`config.mk`:
```
export PLATFORM = ihp-sg13g2
export DESIGN_NAME = axi4_lite_mem_arbiter
export DESIGN_NICKNAME = d
export VERILOG_FILES = /design/src/rtl/axi4_lite_mem_arbiter.sv
export SDC_FILE = /design/constraint.sdc
export NUM_CORES = 1
export LEC_CHECK = 0
export BUFFER_PORTS_ARGS = -buffer_cell sg13g2_buf_2
export CAP_MARGIN = 40
export CELL_PAD_IN_SITES_DETAIL_PLACEMENT = 0
export CELL_PAD_IN_SITES_GLOBAL_PLACEMENT = 1
export CORE_MARGIN = 18
export CORE_UTILIZATION = 21
export DETAILED_ROUTE_END_ITERATION = 8
export PLACE_DENSITY_LB_ADDON = 0.1
export SYNTH_ARGS = -nofsm -noshare
export SYNTH_HDL_FRONTEND = slang
export SYNTH_SLANG_ARGS = --single-unit
```
`constraint.sdc`:
```
create_clock -name clk_i -period 0.87 [get_ports clk_i]
set_input_delay 0.0435 -clock clk_i [delete_from_list [all_inputs] [get_ports clk_i]]
set_output_delay 0.0435 -clock clk_i [all_outputs]
set_load 0.05 [all_outputs]
```
`src/rtl/axi4_lite_mem_arbiter.sv`:
```
// Round-robin arbiter sharing one memory port between the AXI4-Lite slave's read and write paths.
// Define AXI_MEM_TIMEOUT_EN to abandon accesses after TIMEOUT_CYCLES without mem_ready_i.
module axi4_lite_mem_arbiter #(
  parameter int unsigned ADDR_WIDTH     = 64,
  parameter int unsigned DATA_WIDTH     = 32,
  parameter int unsigned TIMEOUT_CYCLES = 16
) (
  input  logic                  clk_i,
  input  logic                  arst_ni,
  input  logic                  read_request_i,
  input  logic                  write_request_i,
  input  logic [ADDR_WIDTH-1:0] addr_i,
  input  logic [DATA_WIDTH-1:0] wdata_i,
  output logic                  start_read_o,
  output logic                  start_write_o,
  output logic                  successful_access_o,
  output logic                  successful_read_o,
  output logic                  successful_write_o,
  output logic [DATA_WIDTH-1:0] data_o,
  output logic                  mem_req_o,
  output logic                  mem_we_o,
  output logic [ADDR_WIDTH-1:0] mem_addr_o,
  output logic [DATA_WIDTH-1:0] mem_wdata_o,
  input  logic                  mem_ready_i,
  input  logic                  mem_err_i,
  input  logic [DATA_WIDTH-1:0] mem_rdata_i
);

  if (TIMEOUT_CYCLES < 2) begin : g_bad_timeout
    $error("TIMEOUT_CYCLES must be at least 2");
  end

  typedef enum logic [1:0] {StIdle, StRead, StWrite, StDone} state_e;

  state_e                state_q, state_d;
  logic                  prio_q, prio_d;         // 1 favours write on contention
  logic                  status_q, status_d;
  logic                  served_rd_q, served_rd_d;
  logic [DATA_WIDTH-1:0] data_q, data_d;

`ifdef AXI_MEM_TIMEOUT_EN
  localparam int unsigned CntW = $clog2(TIMEOUT_CYCLES) + 1;
  logic [CntW-1:0] cnt_q, cnt_d;
  logic            timeout;
  assign timeout = (cnt_q == CntW'(TIMEOUT_CYCLES - 1));
`endif

  assign mem_addr_o  = addr_i;
  assign mem_wdata_o = wdata_i;
  assign data_o      = data_q;

  always_comb begin
    state_d             = state_q;
    prio_d              = prio_q;
    status_d            = status_q;
    served_rd_d         = served_rd_q;
    data_d              = data_q;
    start_read_o        = 1'b0;
    start_write_o       = 1'b0;
    mem_req_o           = 1'b0;
    mem_we_o            = 1'b0;
    successful_access_o = 1'b0;
    successful_read_o   = 1'b0;
    successful_write_o  = 1'b0;
`ifdef AXI_MEM_TIMEOUT_EN
    cnt_d               = cnt_q;
`endif
    case (state_q)
      StIdle: begin
`ifdef AXI_MEM_TIMEOUT_EN
        cnt_d = '0;
`endif
        if (read_request_i && (!write_request_i || !prio_q)) begin
          state_d     = StRead;
          prio_d      = 1'b1;
          served_rd_d = 1'b1;
        end else if (write_request_i) begin
          state_d     = StWrite;
          prio_d      = 1'b0;
          served_rd_d = 1'b0;
        end
      end
      StRead, StWrite: begin
        start_read_o  = (state_q == StRead);
        start_write_o = (state_q == StWrite);
        mem_req_o     = 1'b1;
        mem_we_o      = (state_q == StWrite);
        if (mem_ready_i) begin
          state_d  = StDone;
          status_d = !mem_err_i;
          if (state_q == StRead) data_d = mem_rdata_i;
        end
`ifdef AXI_MEM_TIMEOUT_EN
        else if (timeout) begin
          state_d  = StDone;
          status_d = 1'b0;
        end else begin
          cnt_d = cnt_q + 1'b1;
        end
`endif
      end
      StDone: begin
        successful_read_o   = served_rd_q;
        successful_write_o  = !served_rd_q;
        successful_access_o = status_q;
        state_d             = StIdle;
      end
      default: state_d = StIdle;
    endcase
  end

  always_ff @(posedge clk_i or negedge arst_ni) begin
    if (!arst_ni) begin
      state_q     <= StIdle;
      prio_q      <= 1'b0;
      status_q    <= 1'b0;
      served_rd_q <= 1'b0;
      data_q      <= '0;
`ifdef AXI_MEM_TIMEOUT_EN
      cnt_q       <= '0;
`endif
    end else begin
      state_q     <= state_d;
      prio_q      <= prio_d;
      status_q    <= status_d;
      served_rd_q <= served_rd_d;
      data_q      <= data_d;
`ifdef AXI_MEM_TIMEOUT_EN
      cnt_q       <= cnt_d;
`endif
    end
  end

endmodule

```
==> flow_summary.html, run 1 <==
<table>
<tr><th>Metric</th><th>Value</th></tr>
<tr><th colspan="2">Outcome</th></tr>
<tr><td>Outcome</td><td>complete, no violations</td></tr>
<tr><th colspan="2">Synthesis</th></tr>
<tr><td>Cells taking the most area after synthesis</td><td>dfrbpq_1 52%, buf_1 21%, mux2_1 17%</td></tr>
<tr><td>Syn Nets</td><td>328</td></tr>
<tr><td>Seq/Total Area, Yosys</td><td>0.522</td></tr>
<tr><td>Yosys synthesis warning count</td><td>1</td></tr>
<tr><td>Share of Yosys cell area claimed by the top area cell type</td><td>0.522</td></tr>
<tr><td>Post-synthesis cell type with the largest combined area</td><td>dfrbpq_1</td></tr>
<tr><td>Gate count after technology mapping</td><td>194</td></tr>
<tr><td>Unique cell type count in the Yosys netlist</td><td>18</td></tr>
<tr><td>Synth Cell Area</td><td>3380 µm²</td></tr>
<tr><td>Mapped Avg Cell Area</td><td>17.4 µm²</td></tr>
<tr><td>Synth Register Bits</td><td>36</td></tr>
<tr><th colspan="2">Placement</th></tr>
<tr><td># port buffers</td><td>76</td></tr>
<tr><td>DPL Wire Length</td><td>6.07 mm</td></tr>
<tr><td>Count of placed standard cells including taps</td><td>185</td></tr>
<tr><td>Final weighted congestion of routability-driven global placement</td><td>0.474</td></tr>
<tr><th colspan="2">Worst hold path</th></tr>
<tr><td>Hold WC Path Type</td><td>in -&gt; reg</td></tr>
<tr><td>Cell depth of the worst min-delay path</td><td>3</td></tr>
<tr><th colspan="2">Floorplanning</th></tr>
<tr><td>Boundary Pins</td><td>269</td></tr>
<tr><td>Core ar.</td><td>15700 µm²</td></tr>
<tr><td>Inserted tap cell count</td><td>0</td></tr>
<tr><td>Effective utilization at floorplan</td><td>0.214</td></tr>
<tr><td>Area of the die</td><td>26500 µm²</td></tr>
<tr><td>Height of the chip</td><td>163 µm</td></tr>
<tr><td>Core Rows</td><td>33</td></tr>
<tr><td>Horiz. Die Dim</td><td>163 µm</td></tr>
<tr><th colspan="2">STA</th></tr>
<tr><td>Clock Skew</td><td>0.00678 ns</td></tr>
<tr><td>Number of max-slew violations in the final report</td><td>0</td></tr>
<tr><td>Tightest Pin Transition</td><td>0.251 ns</td></tr>
<tr><td>Achievable Freq</td><td>1160 MHz</td></tr>
<tr><td>Final clock period utilization by the worst path</td><td>0.995</td></tr>
<tr><td>Min cycle time layout</td><td>0.866 ns</td></tr>
<tr><td>RSZ-0062 raised after global routing</td><td>true</td></tr>
<tr><td>Final Hold Fails</td><td>0</td></tr>
<tr><td># setup viols final</td><td>0</td></tr>
<tr><td>Number of max-fanout violations in the final report</td><td>0</td></tr>
<tr><td>Worst slew margin relative to its limit</td><td>0.900</td></tr>
<tr><td>Post-Route Hold Slack</td><td>0.0286 ns</td></tr>
<tr><th colspan="2">GRT</th></tr>
<tr><td>Total congestion overflow</td><td>0</td></tr>
<tr><td>Antenna violations before repair</td><td>0</td></tr>
<tr><td>Global-route wire length before repair</td><td>10.9 mm</td></tr>
<tr><td>Pin count of the biggest net entering global routing</td><td>9</td></tr>
<tr><td>All-Layer GR Usage</td><td>0.0393</td></tr>
<tr><td>Number of global-route vias before repair</td><td>1409</td></tr>
<tr><th colspan="2">Layout</th></tr>
<tr><td>Final Instance Count excl. Fillers</td><td>237</td></tr>
<tr><td>Fraction of layout instances using a drive strength above 1</td><td>0.443</td></tr>
<tr><td>Final net count</td><td>369</td></tr>
<tr><td>ANT cells</td><td>0</td></tr>
<tr><td>Utilization after layout</td><td>0.280</td></tr>
<tr><td>Syn-to-layout area delta</td><td>30.6%</td></tr>
<tr><th colspan="2">Clocking</th></tr>
<tr><td>TritonCTS sink count</td><td>36</td></tr>
<tr><td>H-tree level count</td><td>3</td></tr>
<tr><td>Clk pin slew, worst setup/hold paths</td><td>0.04 ns</td></tr>
<tr><td>Clock Path Buffers</td><td>2</td></tr>
<tr><td>Clock buffer count from CTS</td><td>9</td></tr>
<tr><td>Root Buffer Master</td><td>buf_4</td></tr>
<tr><td>TritonCTS clock tree</td><td>built</td></tr>
<tr><td>Insertion delay to the later sink of the worst-skew pair</td><td>0.23 ns</td></tr>
<tr><th colspan="2">Routing</th></tr>
<tr><td>Routed wirelength normalized by instance count</td><td>32.2 µm</td></tr>
<tr><td>Antenna violation net count after detailed routing</td><td>0</td></tr>
<tr><td>Metal2 WL</td><td>3.91 mm</td></tr>
<tr><td>Metal4 wire length</td><td>159 µm</td></tr>
<tr><td>First-iteration detailed-routing DRC count</td><td>24</td></tr>
<tr><td>Total Metal3 wirelength after detailed routing</td><td>3.56 mm</td></tr>
<tr><td>Drt pass-1 iters</td><td>2</td></tr>
<tr><td>Highest routed metal layer</td><td>Metal4</td></tr>
<tr><td>Detailed-route vias per instance</td><td>5.26</td></tr>
<tr><td>Total Routed Length</td><td>7.63 mm</td></tr>
<tr><td>DRC violation count after routing</td><td>0</td></tr>
<tr><td>DR vias</td><td>1246</td></tr>
<tr><th colspan="2">Worst setup path</th></tr>
<tr><td>Arrival time at the worst endpoint</td><td>0.82 ns</td></tr>
<tr><td>Worst-case register-to-register setup slack</td><td>0.06 ns</td></tr>
<tr><td>Startpoint types</td><td>flop</td></tr>
<tr><td>Required @ worst endpoint</td><td>0.83 ns</td></tr>
<tr><td>CP endpoint kind</td><td>primary output</td></tr>
<tr><td>Type of the setup path with the least slack</td><td>reg -&gt; out</td></tr>
<tr><td>Largest driver fanout on the critical path</td><td>4</td></tr>
<tr><td>Register-to-Register Path Depth</td><td>4</td></tr>
<tr><th colspan="2">Power and ir drop</th></tr>
<tr><td>Peak supply drop</td><td>12700 µV</td></tr>
<tr><td>Leakage</td><td>745 nW</td></tr>
<tr><td>Total power density per cell area</td><td>1920 nW/µm²</td></tr>
<tr><th colspan="2">Job</th></tr>
<tr><td>Count of max-cap constraint violations</td><td>0</td></tr>
</table>
==> area by class of cell <==
cell class                 instances  area [µm²]
clock buffer                       9         131
clock inverter                     4        21.8
fill                            1067       11300
inverter                           2        10.9
multi-input combinational         53         798
sequential                        36        1770
timing repair buffer             133        1680
==> sequential cells by signal (all words and copies together), names as in the netlist <==
register / flops
status_q: 1
served_rd_q: 1
data_o: 32
state_q: 2
==> cells by family (layout without fill, tap and decap cells) <==
kind of cell,after synthesis,after routing,share of synthesized area
buffers and inverters,105,148,0.246
DFF,36,36,0.522
xor gates and xnor gates,1,1,0.00430
AOI/OAI and AO/OA,7,7,0.0193
muxes,32,32,0.172
and+or+nand+nor,13,13,0.0365
==> stage by stage <==
stage / cell area [µm²] / TNS [ns] / total power, mW / setup WS (ns)
final: 4410 / 0 / 8.49 / 0.00441
after global routing: 4410 / -0.351 / 8.93 / -0.0656
after CTS: 3970 / -0.0421 / 8.43 / -0.00989
after detailed placement: 3420 / 0 / 7.10 / 0.0303
after global placement: 3420 / 0 / 7.08 / 0.0638
after floorplan: 3390 / -0.226 / 6.61 / -0.134
==> routing by layer <==
layer	GRT usage	up-vias
Metal1	-	647
Metal2	0.0910	557
Metal5	0	-
Metal3	0.0642	42
Metal4	0.00569	0
==> power breakdown <==
part | internal [mW] | total (mW) | switching [mW]
Combinational | 1.76 | 4.03 | 2.26
Sequential | 3.39 | 3.66 | 0.277
Clock | 0.393 | 0.795 | 0.402
==> path summary, 6_finish.rpt <==
| path | from | to |
|---|---|---|
| setup / recovery | state_q[0] | successful_read_o |
| hold / removal | mem_ready_i | status_q |
| setup reg to reg | state_q[1] | data_o[6] |
| hold reg to reg | status_q | status_q |
| max in group asynchronous | arst_ni | data_o[25] |
| min in group asynchronous | arst_ni | data_o[10] |
==> critical path: stages (launching register included) <==
cell and delay [ns]:
dfrbpq_2 0.20, buf_8 0.08, buf_8 0.07, and3_1 0.15
buf_8 0.10
==> cell usage in the layout (no fill, tap or decap) <==
master and instances:
mux2_1 32, nand3_1 1, and2_1 2, o21ai_1 3, nand2b_1 1, nand2_1 1
dfrbpq_2 2, buf_2 72, nor2_2 2, buf_8 16, nand3b_1 1, and3_1 2
xor2_1 1, dlygate4sd3_1 34, a22oi_1 1, nor2b_1 1, buf_4 11, buf_1 9
inv_1 6, a21oi_1 3, nor2b_2 2, dfrbpq_1 34
==> synthesized netlist by cell type, drive strengths merged <==
cell type    n
buf        103
dfrbpq      36
mux2        32
a21oi        3
nor2b        3
o21ai        3
and2         2
and3         2
inv          2
nor2         2
a22oi        1
nand2        1
nand2b       1
nand3        1
nand3b       1
xor2         1
==> repair_timing <==
item,in CTS,in global routing
setup buffers,3,2
resized for setup,23,13
hold buffers,13,21
endpoints found under the hold margin,13,22
pin swaps,2,0
setup endpoints to repair,7,35
No activity file was read; power rests on OpenSTA's default activity.
==> inputs of run 2 (changes only) <==
--- a/config.mk
+++ b/config.mk
@@ -11,6 +11,7 @@
 export CELL_PAD_IN_SITES_GLOBAL_PLACEMENT = 1
 export CORE_MARGIN = 18
 export CORE_UTILIZATION = 21
+export CTS_CLUSTER_DIAMETER = 60
 export DETAILED_ROUTE_END_ITERATION = 8
 export PLACE_DENSITY_LB_ADDON = 0.1
 export SYNTH_ARGS = -nofsm -noshare
==> constraint.sdc (replaced) <==
create_clock -name clk_i -period 0.87 [get_ports clk_i]
set_input_delay 0.174 -clock clk_i [delete_from_list [all_inputs] [get_ports clk_i]]
set_output_delay 0.174 -clock clk_i [all_outputs]
set_load 0.05 [all_outputs]
==> flow_summary.html, run 2 (synthesis gave the netlist of run 1 again) <==
<table>
<tr><th>Metric</th><th>Value</th></tr>
<tr><th colspan="2">Outcome</th></tr>
<tr><td>Outcome</td><td>finished, violations left</td></tr>
<tr><td>Violations in the final reports</td><td>setup timing</td></tr>
<tr><th colspan="2">Routing</th></tr>
<tr><td>Routed wirelength normalized by instance count</td><td>32.4 µm</td></tr>
<tr><td>DRC violation count after routing</td><td>0</td></tr>
<tr><td>Antenna violation net count after detailed routing</td><td>0</td></tr>
<tr><td>Drt pass-1 iters</td><td>3</td></tr>
<tr><td>First-iteration detailed-routing DRC count</td><td>42</td></tr>
<tr><td>Total Routed Length</td><td>6.77 mm</td></tr>
<tr><td>Detailed-route vias per instance</td><td>5.26</td></tr>
<tr><td>DR vias</td><td>1099</td></tr>
<tr><th colspan="2">STA</th></tr>
<tr><td>Final setup slack of the worst path</td><td>-0.0988 ns</td></tr>
<tr><td>Tightest Pin Transition</td><td>0.237 ns</td></tr>
<tr><td>Number of max-fanout violations in the final report</td><td>0</td></tr>
<tr><td>RSZ-0062 raised after global routing</td><td>true</td></tr>
<tr><td>Clock Skew</td><td>0.00296 ns</td></tr>
<tr><td>Min cycle time layout</td><td>0.969 ns</td></tr>
<tr><td>Number of max-slew violations in the final report</td><td>0</td></tr>
<tr><td>Achievable Freq</td><td>1030 MHz</td></tr>
<tr><td>Final Hold Fails</td><td>0</td></tr>
<tr><td>Final clock period utilization by the worst path</td><td>1.11</td></tr>
<tr><td># setup viols final</td><td>7</td></tr>
<tr><td>Worst slew margin relative to its limit</td><td>0.905</td></tr>
<tr><th colspan="2">Worst setup path</th></tr>
<tr><td>Slowest library cell on the worst path</td><td>dfrbpq_2</td></tr>
<tr><td>Source of the critical timing path</td><td>state_q[0]</td></tr>
<tr><td>Arrival time at the worst endpoint</td><td>0.79 ns</td></tr>
<tr><td>Critical Path Max Stage Delay</td><td>0.20 ns</td></tr>
<tr><td>Cells along the critical path</td><td>buf_8 &gt; buf_1 &gt; and3_1 &gt; buf_8</td></tr>
<tr><td>Count of cell instances traversed by the critical path</td><td>4</td></tr>
<tr><td>Most frequent cell on the critical path</td><td>buf_8</td></tr>
<tr><td>Required @ worst endpoint</td><td>0.70 ns</td></tr>
<tr><td>Buffers plus inverters on the worst setup path</td><td>3</td></tr>
<tr><td>Worst-case register-to-register setup slack</td><td>0 ns</td></tr>
<tr><td>Startpoint types</td><td>flop</td></tr>
<tr><td>CP endpoint kind</td><td>primary output</td></tr>
<tr><td>Type of the setup path with the least slack</td><td>reg -&gt; out</td></tr>
<tr><td>Register-to-Register Path Depth</td><td>5</td></tr>
<tr><td>Largest driver fanout on the critical path</td><td>7</td></tr>
<tr><td>Family with the most delay on the worst path</td><td>buffers and inverters</td></tr>
<tr><td>Startpoint of the lowest-slack register-to-register path</td><td>state_q[0]</td></tr>
<tr><th colspan="2">Layout</th></tr>
<tr><td>Number of flip-flops in the largest register</td><td>32</td></tr>
<tr><td>Fill cell instance count of the final layout</td><td>1103</td></tr>
<tr><td>ANT cells</td><td>0</td></tr>
<tr><td>Final net count</td><td>341</td></tr>
<tr><td>Commonest non-fill, non-tap cell in the layout</td><td>buf_2</td></tr>
<tr><td>Final Instance Count excl. Fillers</td><td>209</td></tr>
<tr><td>Area of all placed cells without fillers</td><td>3950 µm²</td></tr>
<tr><td>Syn-to-layout area delta</td><td>16.9%</td></tr>
<tr><td>Utilization after layout</td><td>0.251</td></tr>
<tr><td>Most used cells in the layout excluding fill and tap cells</td><td>72 x buf_2, 34 x dfrbpq_1, 32 x mux2_1</td></tr>
<tr><td>Fraction of layout instances using a drive strength above 1</td><td>0.507</td></tr>
<tr><th colspan="2">Worst hold path</th></tr>
<tr><td>Hold Startpoint</td><td>read_request_i</td></tr>
<tr><td>Cell depth of the worst min-delay path</td><td>3</td></tr>
<tr><td>Hold WC Path Type</td><td>in -&gt; reg</td></tr>
<tr><th colspan="2">GRT</th></tr>
<tr><td>Metal4 track demand over resource</td><td>0.00397</td></tr>
<tr><td>Metal3 usage</td><td>0.0602</td></tr>
<tr><td>Metal2 capacity usage during global routing</td><td>0.0776</td></tr>
<tr><td>All-Layer GR Usage</td><td>0.0349</td></tr>
<tr><td>Most Used Layer, Global Route</td><td>Metal2</td></tr>
<tr><td>Total congestion overflow</td><td>0</td></tr>
<tr><td>Number of global-route vias before repair</td><td>1283</td></tr>
<tr><td>Pin count of the biggest net entering global routing</td><td>9</td></tr>
<tr><td>Antenna violations before repair</td><td>0</td></tr>
<tr><td>Global-route wire length before repair</td><td>9.63 mm</td></tr>
<tr><th colspan="2">Floorplanning</th></tr>
<tr><td>Height of the chip</td><td>163 µm</td></tr>
<tr><td>Core ar.</td><td>15700 µm²</td></tr>
<tr><td>Boundary Pins</td><td>269</td></tr>
<tr><td>Area of the die</td><td>26500 µm²</td></tr>
<tr><td>Horiz. Die Dim</td><td>163 µm</td></tr>
<tr><td>Core Rows</td><td>33</td></tr>
<tr><td>Effective utilization at floorplan</td><td>0.214</td></tr>
<tr><td>Inserted tap cell count</td><td>0</td></tr>
<tr><th colspan="2">Power and ir drop</th></tr>
<tr><td>Total power density per cell area</td><td>2130 nW/µm²</td></tr>
<tr><td>Peak supply drop</td><td>8760 µV</td></tr>
<tr><td>Overall Power</td><td>8.42 mW</td></tr>
<tr><td>Leakage</td><td>763 nW</td></tr>
<tr><th colspan="2">Clocking</th></tr>
<tr><td>Clock buffer count from CTS</td><td>9</td></tr>
<tr><td>Root Buffer Master</td><td>buf_4</td></tr>
<tr><td>TritonCTS sink count</td><td>36</td></tr>
<tr><td>Clock Path Buffers</td><td>2</td></tr>
<tr><td>Insertion delay to the later sink of the worst-skew pair</td><td>0.22 ns</td></tr>
<tr><td>Clk pin slew, worst setup/hold paths</td><td>0.04 ns</td></tr>
<tr><td>TritonCTS clock tree</td><td>built</td></tr>
<tr><td>H-tree level count</td><td>3</td></tr>
<tr><td>Hold buffers post-CTS</td><td>0</td></tr>
<tr><th colspan="2">Placement</th></tr>
<tr><td>Count of placed standard cells including taps</td><td>186</td></tr>
<tr><td># port buffers</td><td>76</td></tr>
<tr><td>Area after DPL</td><td>3490 µm²</td></tr>
<tr><td>Final weighted congestion of routability-driven global placement</td><td>0.493</td></tr>
<tr><td>DPL Wire Length</td><td>5.48 mm</td></tr>
<tr><th colspan="2">Job</th></tr>
<tr><td>Count of max-cap constraint violations</td><td>0</td></tr>
</table>
-- run 2: path summary, 6_finish.rpt --
path,end
setup / recovery,successful_read_o
hold / removal,served_rd_q
setup reg to reg,data_o[17]
hold reg to reg,status_q
max in group asynchronous,data_o[12]
min in group asynchronous,data_o[20]
-- run 2: per-layer routing --
layer	wire length [µm]	vias to the layer above
Metal5	0	-
Metal3	3240	24
Metal2	3430	484
Metal4	96	0
Metal1	-	591
-- run 2: worst min-delay path, cell delays in order --
cell	delay, ns
buf_2	0.07
a21oi_2	0.05
a21oi_1	0.03
-- run 2: final cells by class --
| type | count | area [µm²] | area share |
|---|---|---|---|
| clock buffers | 9 | 131 | 0.0331 |
| clock inverters | 4 | 21.8 | 0.00552 |
| inverters | 2 | 10.9 | 0.00276 |
| multi-input cells | 53 | 804 | 0.204 |
| flip-flops and latches | 36 | 1770 | 0.448 |
| repair buffers | 105 | 1210 | 0.307 |
-- run 2: stage by stage --
step           TNS (ns)  worst slack, ns  hold slack (ns)
2_1_floorplan    -0.181           -0.135            0.260
3_3_place_gp          0           0.0159            0.270
4_1_cts          -0.835           -0.122            0.114
6_report         -0.529          -0.0988            0.132
3_5_place_dp    -0.0114         -0.00903            0.275
5_1_grt           -2.80           -0.176           0.0927
-- run 2: repair_timing --
item / CTS / global route
pin swaps: 3 / 2
setup endpoints to repair: 8 / 38
resized for setup: 21 / 11
setup buffers: 3 / 8
-- run 2: where the power goes --
group | total (mW) | internal, mW | switching [mW]
Combinational | 3.98 | 1.75 | 2.23
Sequential | 3.67 | 3.39 | 0.279
Clock | 0.772 | 0.392 | 0.379
==> inputs of run 3 (changes only) <==
--- a/config.mk
+++ b/config.mk
@@ -14,6 +14,7 @@
 export CTS_CLUSTER_DIAMETER = 60
 export DETAILED_ROUTE_END_ITERATION = 8
 export PLACE_DENSITY_LB_ADDON = 0.1
+export SKIP_CTS_REPAIR_TIMING = 1
 export SYNTH_ARGS = -nofsm -noshare
 export SYNTH_HDL_FRONTEND = slang
 export SYNTH_SLANG_ARGS = --single-unit
==> flow_summary.html, run 3 (synthesis gave the netlist of run 1 again) <==
<table>
<tr><th>Metric</th><th>Value</th></tr>
<tr><th colspan="2">Outcome</th></tr>
<tr><td>Outcome</td><td>finished, violations left</td></tr>
<tr><td>Violations in the final reports</td><td>setup timing</td></tr>
<tr><th colspan="2">Clocking</th></tr>
<tr><td>Root Buffer Master</td><td>buf_4</td></tr>
<tr><td>Clock buffer count from CTS</td><td>9</td></tr>
<tr><td>TritonCTS sink count</td><td>36</td></tr>
<tr><td>H-tree level count</td><td>3</td></tr>
<tr><td>Clock Path Buffers</td><td>2</td></tr>
<tr><td>Insertion delay to the later sink of the worst-skew pair</td><td>0.23 ns</td></tr>
<tr><td>Clk pin slew, worst setup/hold paths</td><td>0.04 ns</td></tr>
<tr><td>TritonCTS clock tree</td><td>built</td></tr>
<tr><th colspan="2">Floorplanning</th></tr>
<tr><td>Core Rows</td><td>33</td></tr>
<tr><td>Inserted tap cell count</td><td>0</td></tr>
<tr><td>Height of the chip</td><td>163 µm</td></tr>
<tr><td>Area of the die</td><td>26500 µm²</td></tr>
<tr><td>Core ar.</td><td>15700 µm²</td></tr>
<tr><td>Boundary Pins</td><td>269</td></tr>
<tr><td>Effective utilization at floorplan</td><td>0.214</td></tr>
<tr><td>Horiz. Die Dim</td><td>163 µm</td></tr>
<tr><th colspan="2">Placement</th></tr>
<tr><td>Final weighted congestion of routability-driven global placement</td><td>0.493</td></tr>
<tr><td>DPL Wire Length</td><td>5.48 mm</td></tr>
<tr><td># port buffers</td><td>76</td></tr>
<tr><th colspan="2">STA</th></tr>
<tr><td>Clock Skew</td><td>0.00305 ns</td></tr>
<tr><td>Final clock period utilization by the worst path</td><td>1.12</td></tr>
<tr><td># setup viols final</td><td>7</td></tr>
<tr><td>Number of max-slew violations in the final report</td><td>0</td></tr>
<tr><td>Worst slew margin relative to its limit</td><td>0.903</td></tr>
<tr><td>Final setup slack of the worst path</td><td>-0.104 ns</td></tr>
<tr><td>Achievable Freq</td><td>1030 MHz</td></tr>
<tr><td>Tightest Pin Transition</td><td>0.242 ns</td></tr>
<tr><td>Setup total negative slack</td><td>-0.483 ns</td></tr>
<tr><td>Final Hold Fails</td><td>0</td></tr>
<tr><td>RSZ-0062 raised after global routing</td><td>true</td></tr>
<tr><td>Min cycle time layout</td><td>0.974 ns</td></tr>
<tr><td>Number of max-fanout violations in the final report</td><td>0</td></tr>
<tr><th colspan="2">GRT</th></tr>
<tr><td>Total congestion overflow</td><td>0</td></tr>
<tr><td>Pin count of the biggest net entering global routing</td><td>9</td></tr>
<tr><td>Number of global-route vias before repair</td><td>1279</td></tr>
<tr><td>Antenna violations before repair</td><td>0</td></tr>
<tr><td>Global-route wire length before repair</td><td>9.63 mm</td></tr>
<tr><td>All-Layer GR Usage</td><td>0.0348</td></tr>
<tr><th colspan="2">Routing</th></tr>
<tr><td>Total Routed Length</td><td>6.77 mm</td></tr>
<tr><td>Routed wirelength normalized by instance count</td><td>32.2 µm</td></tr>
<tr><td>First-iteration detailed-routing DRC count</td><td>39</td></tr>
<tr><td>DRC violation count after routing</td><td>0</td></tr>
<tr><td>Drt pass-1 iters</td><td>4</td></tr>
<tr><td>Detailed-route vias per instance</td><td>5.26</td></tr>
<tr><td>DR vias</td><td>1104</td></tr>
<tr><td>Antenna violation net count after detailed routing</td><td>0</td></tr>
<tr><th colspan="2">Power and ir drop</th></tr>
<tr><td>Leakage</td><td>763 nW</td></tr>
<tr><td>Total power density per cell area</td><td>2130 nW/µm²</td></tr>
<tr><td>Peak supply drop</td><td>17900 µV</td></tr>
<tr><th colspan="2">Worst setup path</th></tr>
<tr><td>Startpoint types</td><td>flop</td></tr>
<tr><td>Arrival time at the worst endpoint</td><td>0.80 ns</td></tr>
<tr><td>Type of the setup path with the least slack</td><td>reg -&gt; out</td></tr>
<tr><td>Largest driver fanout on the critical path</td><td>7</td></tr>
<tr><td>CP endpoint kind</td><td>primary output</td></tr>
<tr><td>Required @ worst endpoint</td><td>0.70 ns</td></tr>
<tr><th colspan="2">Layout</th></tr>
<tr><td>Commonest non-fill, non-tap cell in the layout</td><td>buf_2</td></tr>
<tr><td>Area of the multi-input gates</td><td>798 µm²</td></tr>
<tr><td>Utilization after layout</td><td>0.250</td></tr>
<tr><td>Final net count</td><td>342</td></tr>
<tr><td>Number of flip-flops in the largest register</td><td>32</td></tr>
<tr><td>Syn-to-layout area delta</td><td>16.6%</td></tr>
<tr><td>Register Area</td><td>1770 µm²</td></tr>
<tr><td>Fill cell instance count of the final layout</td><td>1101</td></tr>
<tr><td>Fraction of layout instances using a drive strength above 1</td><td>0.495</td></tr>
<tr><td>Most used cells in the layout excluding fill and tap cells</td><td>71 x buf_2, 34 x dfrbpq_1, 32 x mux2_1</td></tr>
<tr><td>ANT cells</td><td>0</td></tr>
<tr><th colspan="2">Job</th></tr>
<tr><td>Count of max-cap constraint violations</td><td>0</td></tr>
<tr><th colspan="2">Worst hold path</th></tr>
<tr><td>Hold WC Path Type</td><td>in -&gt; reg</td></tr>
</table>
==> run 3: changes by cell type in the layout (fill, tap and decap cells not counted), sizes merged <==
| cell | delta |
|---|---|
| buf | +1 |
==> run 3: where the power goes <==
part           internal [mW]  switching (mW)
sequential              3.39           0.276
clock                  0.392           0.386
combinational           1.71            2.23
total                   5.49            2.89
==> run 3: metrics by stage <==
step           hold slack [ns]  power [mW]  setup WS [ns]  std cells  instance area [µm²]
6_report                 0.134        8.38         -0.104        210                 3940
3_5_place_dp             0.275        7.19       -0.00903        186                 3490
4_1_cts                  0.114        8.00         -0.184        199                 3650
2_1_floorplan            0.260        6.62         -0.135        194                 3400
5_1_grt                 0.0927        8.82         -0.198        210                 3940
3_3_place_gp             0.270        7.18         0.0159        186                 3490
==> run 3: cell type report <==
| type | instances | share of cell area |
|---|---|---|
| flip-flops and latches | 36 | 0.449 |
| repair buffers | 106 | 0.307 |
| multi-input cells | 53 | 0.203 |
| clock buffers | 9 | 0.0332 |
| clock inverters | 4 | 0.00553 |
| inverters | 2 | 0.00276 |
==> run 3: worst max-delay path, stage by stage (launching register included) <==
cell and delay (ns):
dfrbpq_2 0.20, buf_8 0.08, xor2_1 0.17, buf_8 0.13
==> run 3: routing by layer <==
metal / GRT usage / up-vias / routed length, µm
Metal4: 0.00397 / 0 / 107
Metal5: 0 / - / 0
Metal3: 0.0601 / 27 / 3290
Metal2: 0.0774 / 484 / 3370
Metal1: - / 593 / -
==> run 3: path summary, 6_finish.rpt <==
kind | cells past startpoint | slack, ns | to | from
max | 3 | -0.10 | mem_req_o | state_q[0]
min in group asynchronous | 1 | 0.18 | data_o[20] | arst_ni
max in group asynchronous | 2 | 0.37 | data_o[12] | arst_ni
max reg2reg | 5 | 0.02 | data_o[24] | state_q[0]
min | 2 | 0.13 | data_o[11] | mem_rdata_i[11]
min reg2reg | 2 | 0.29 | status_q | status_q
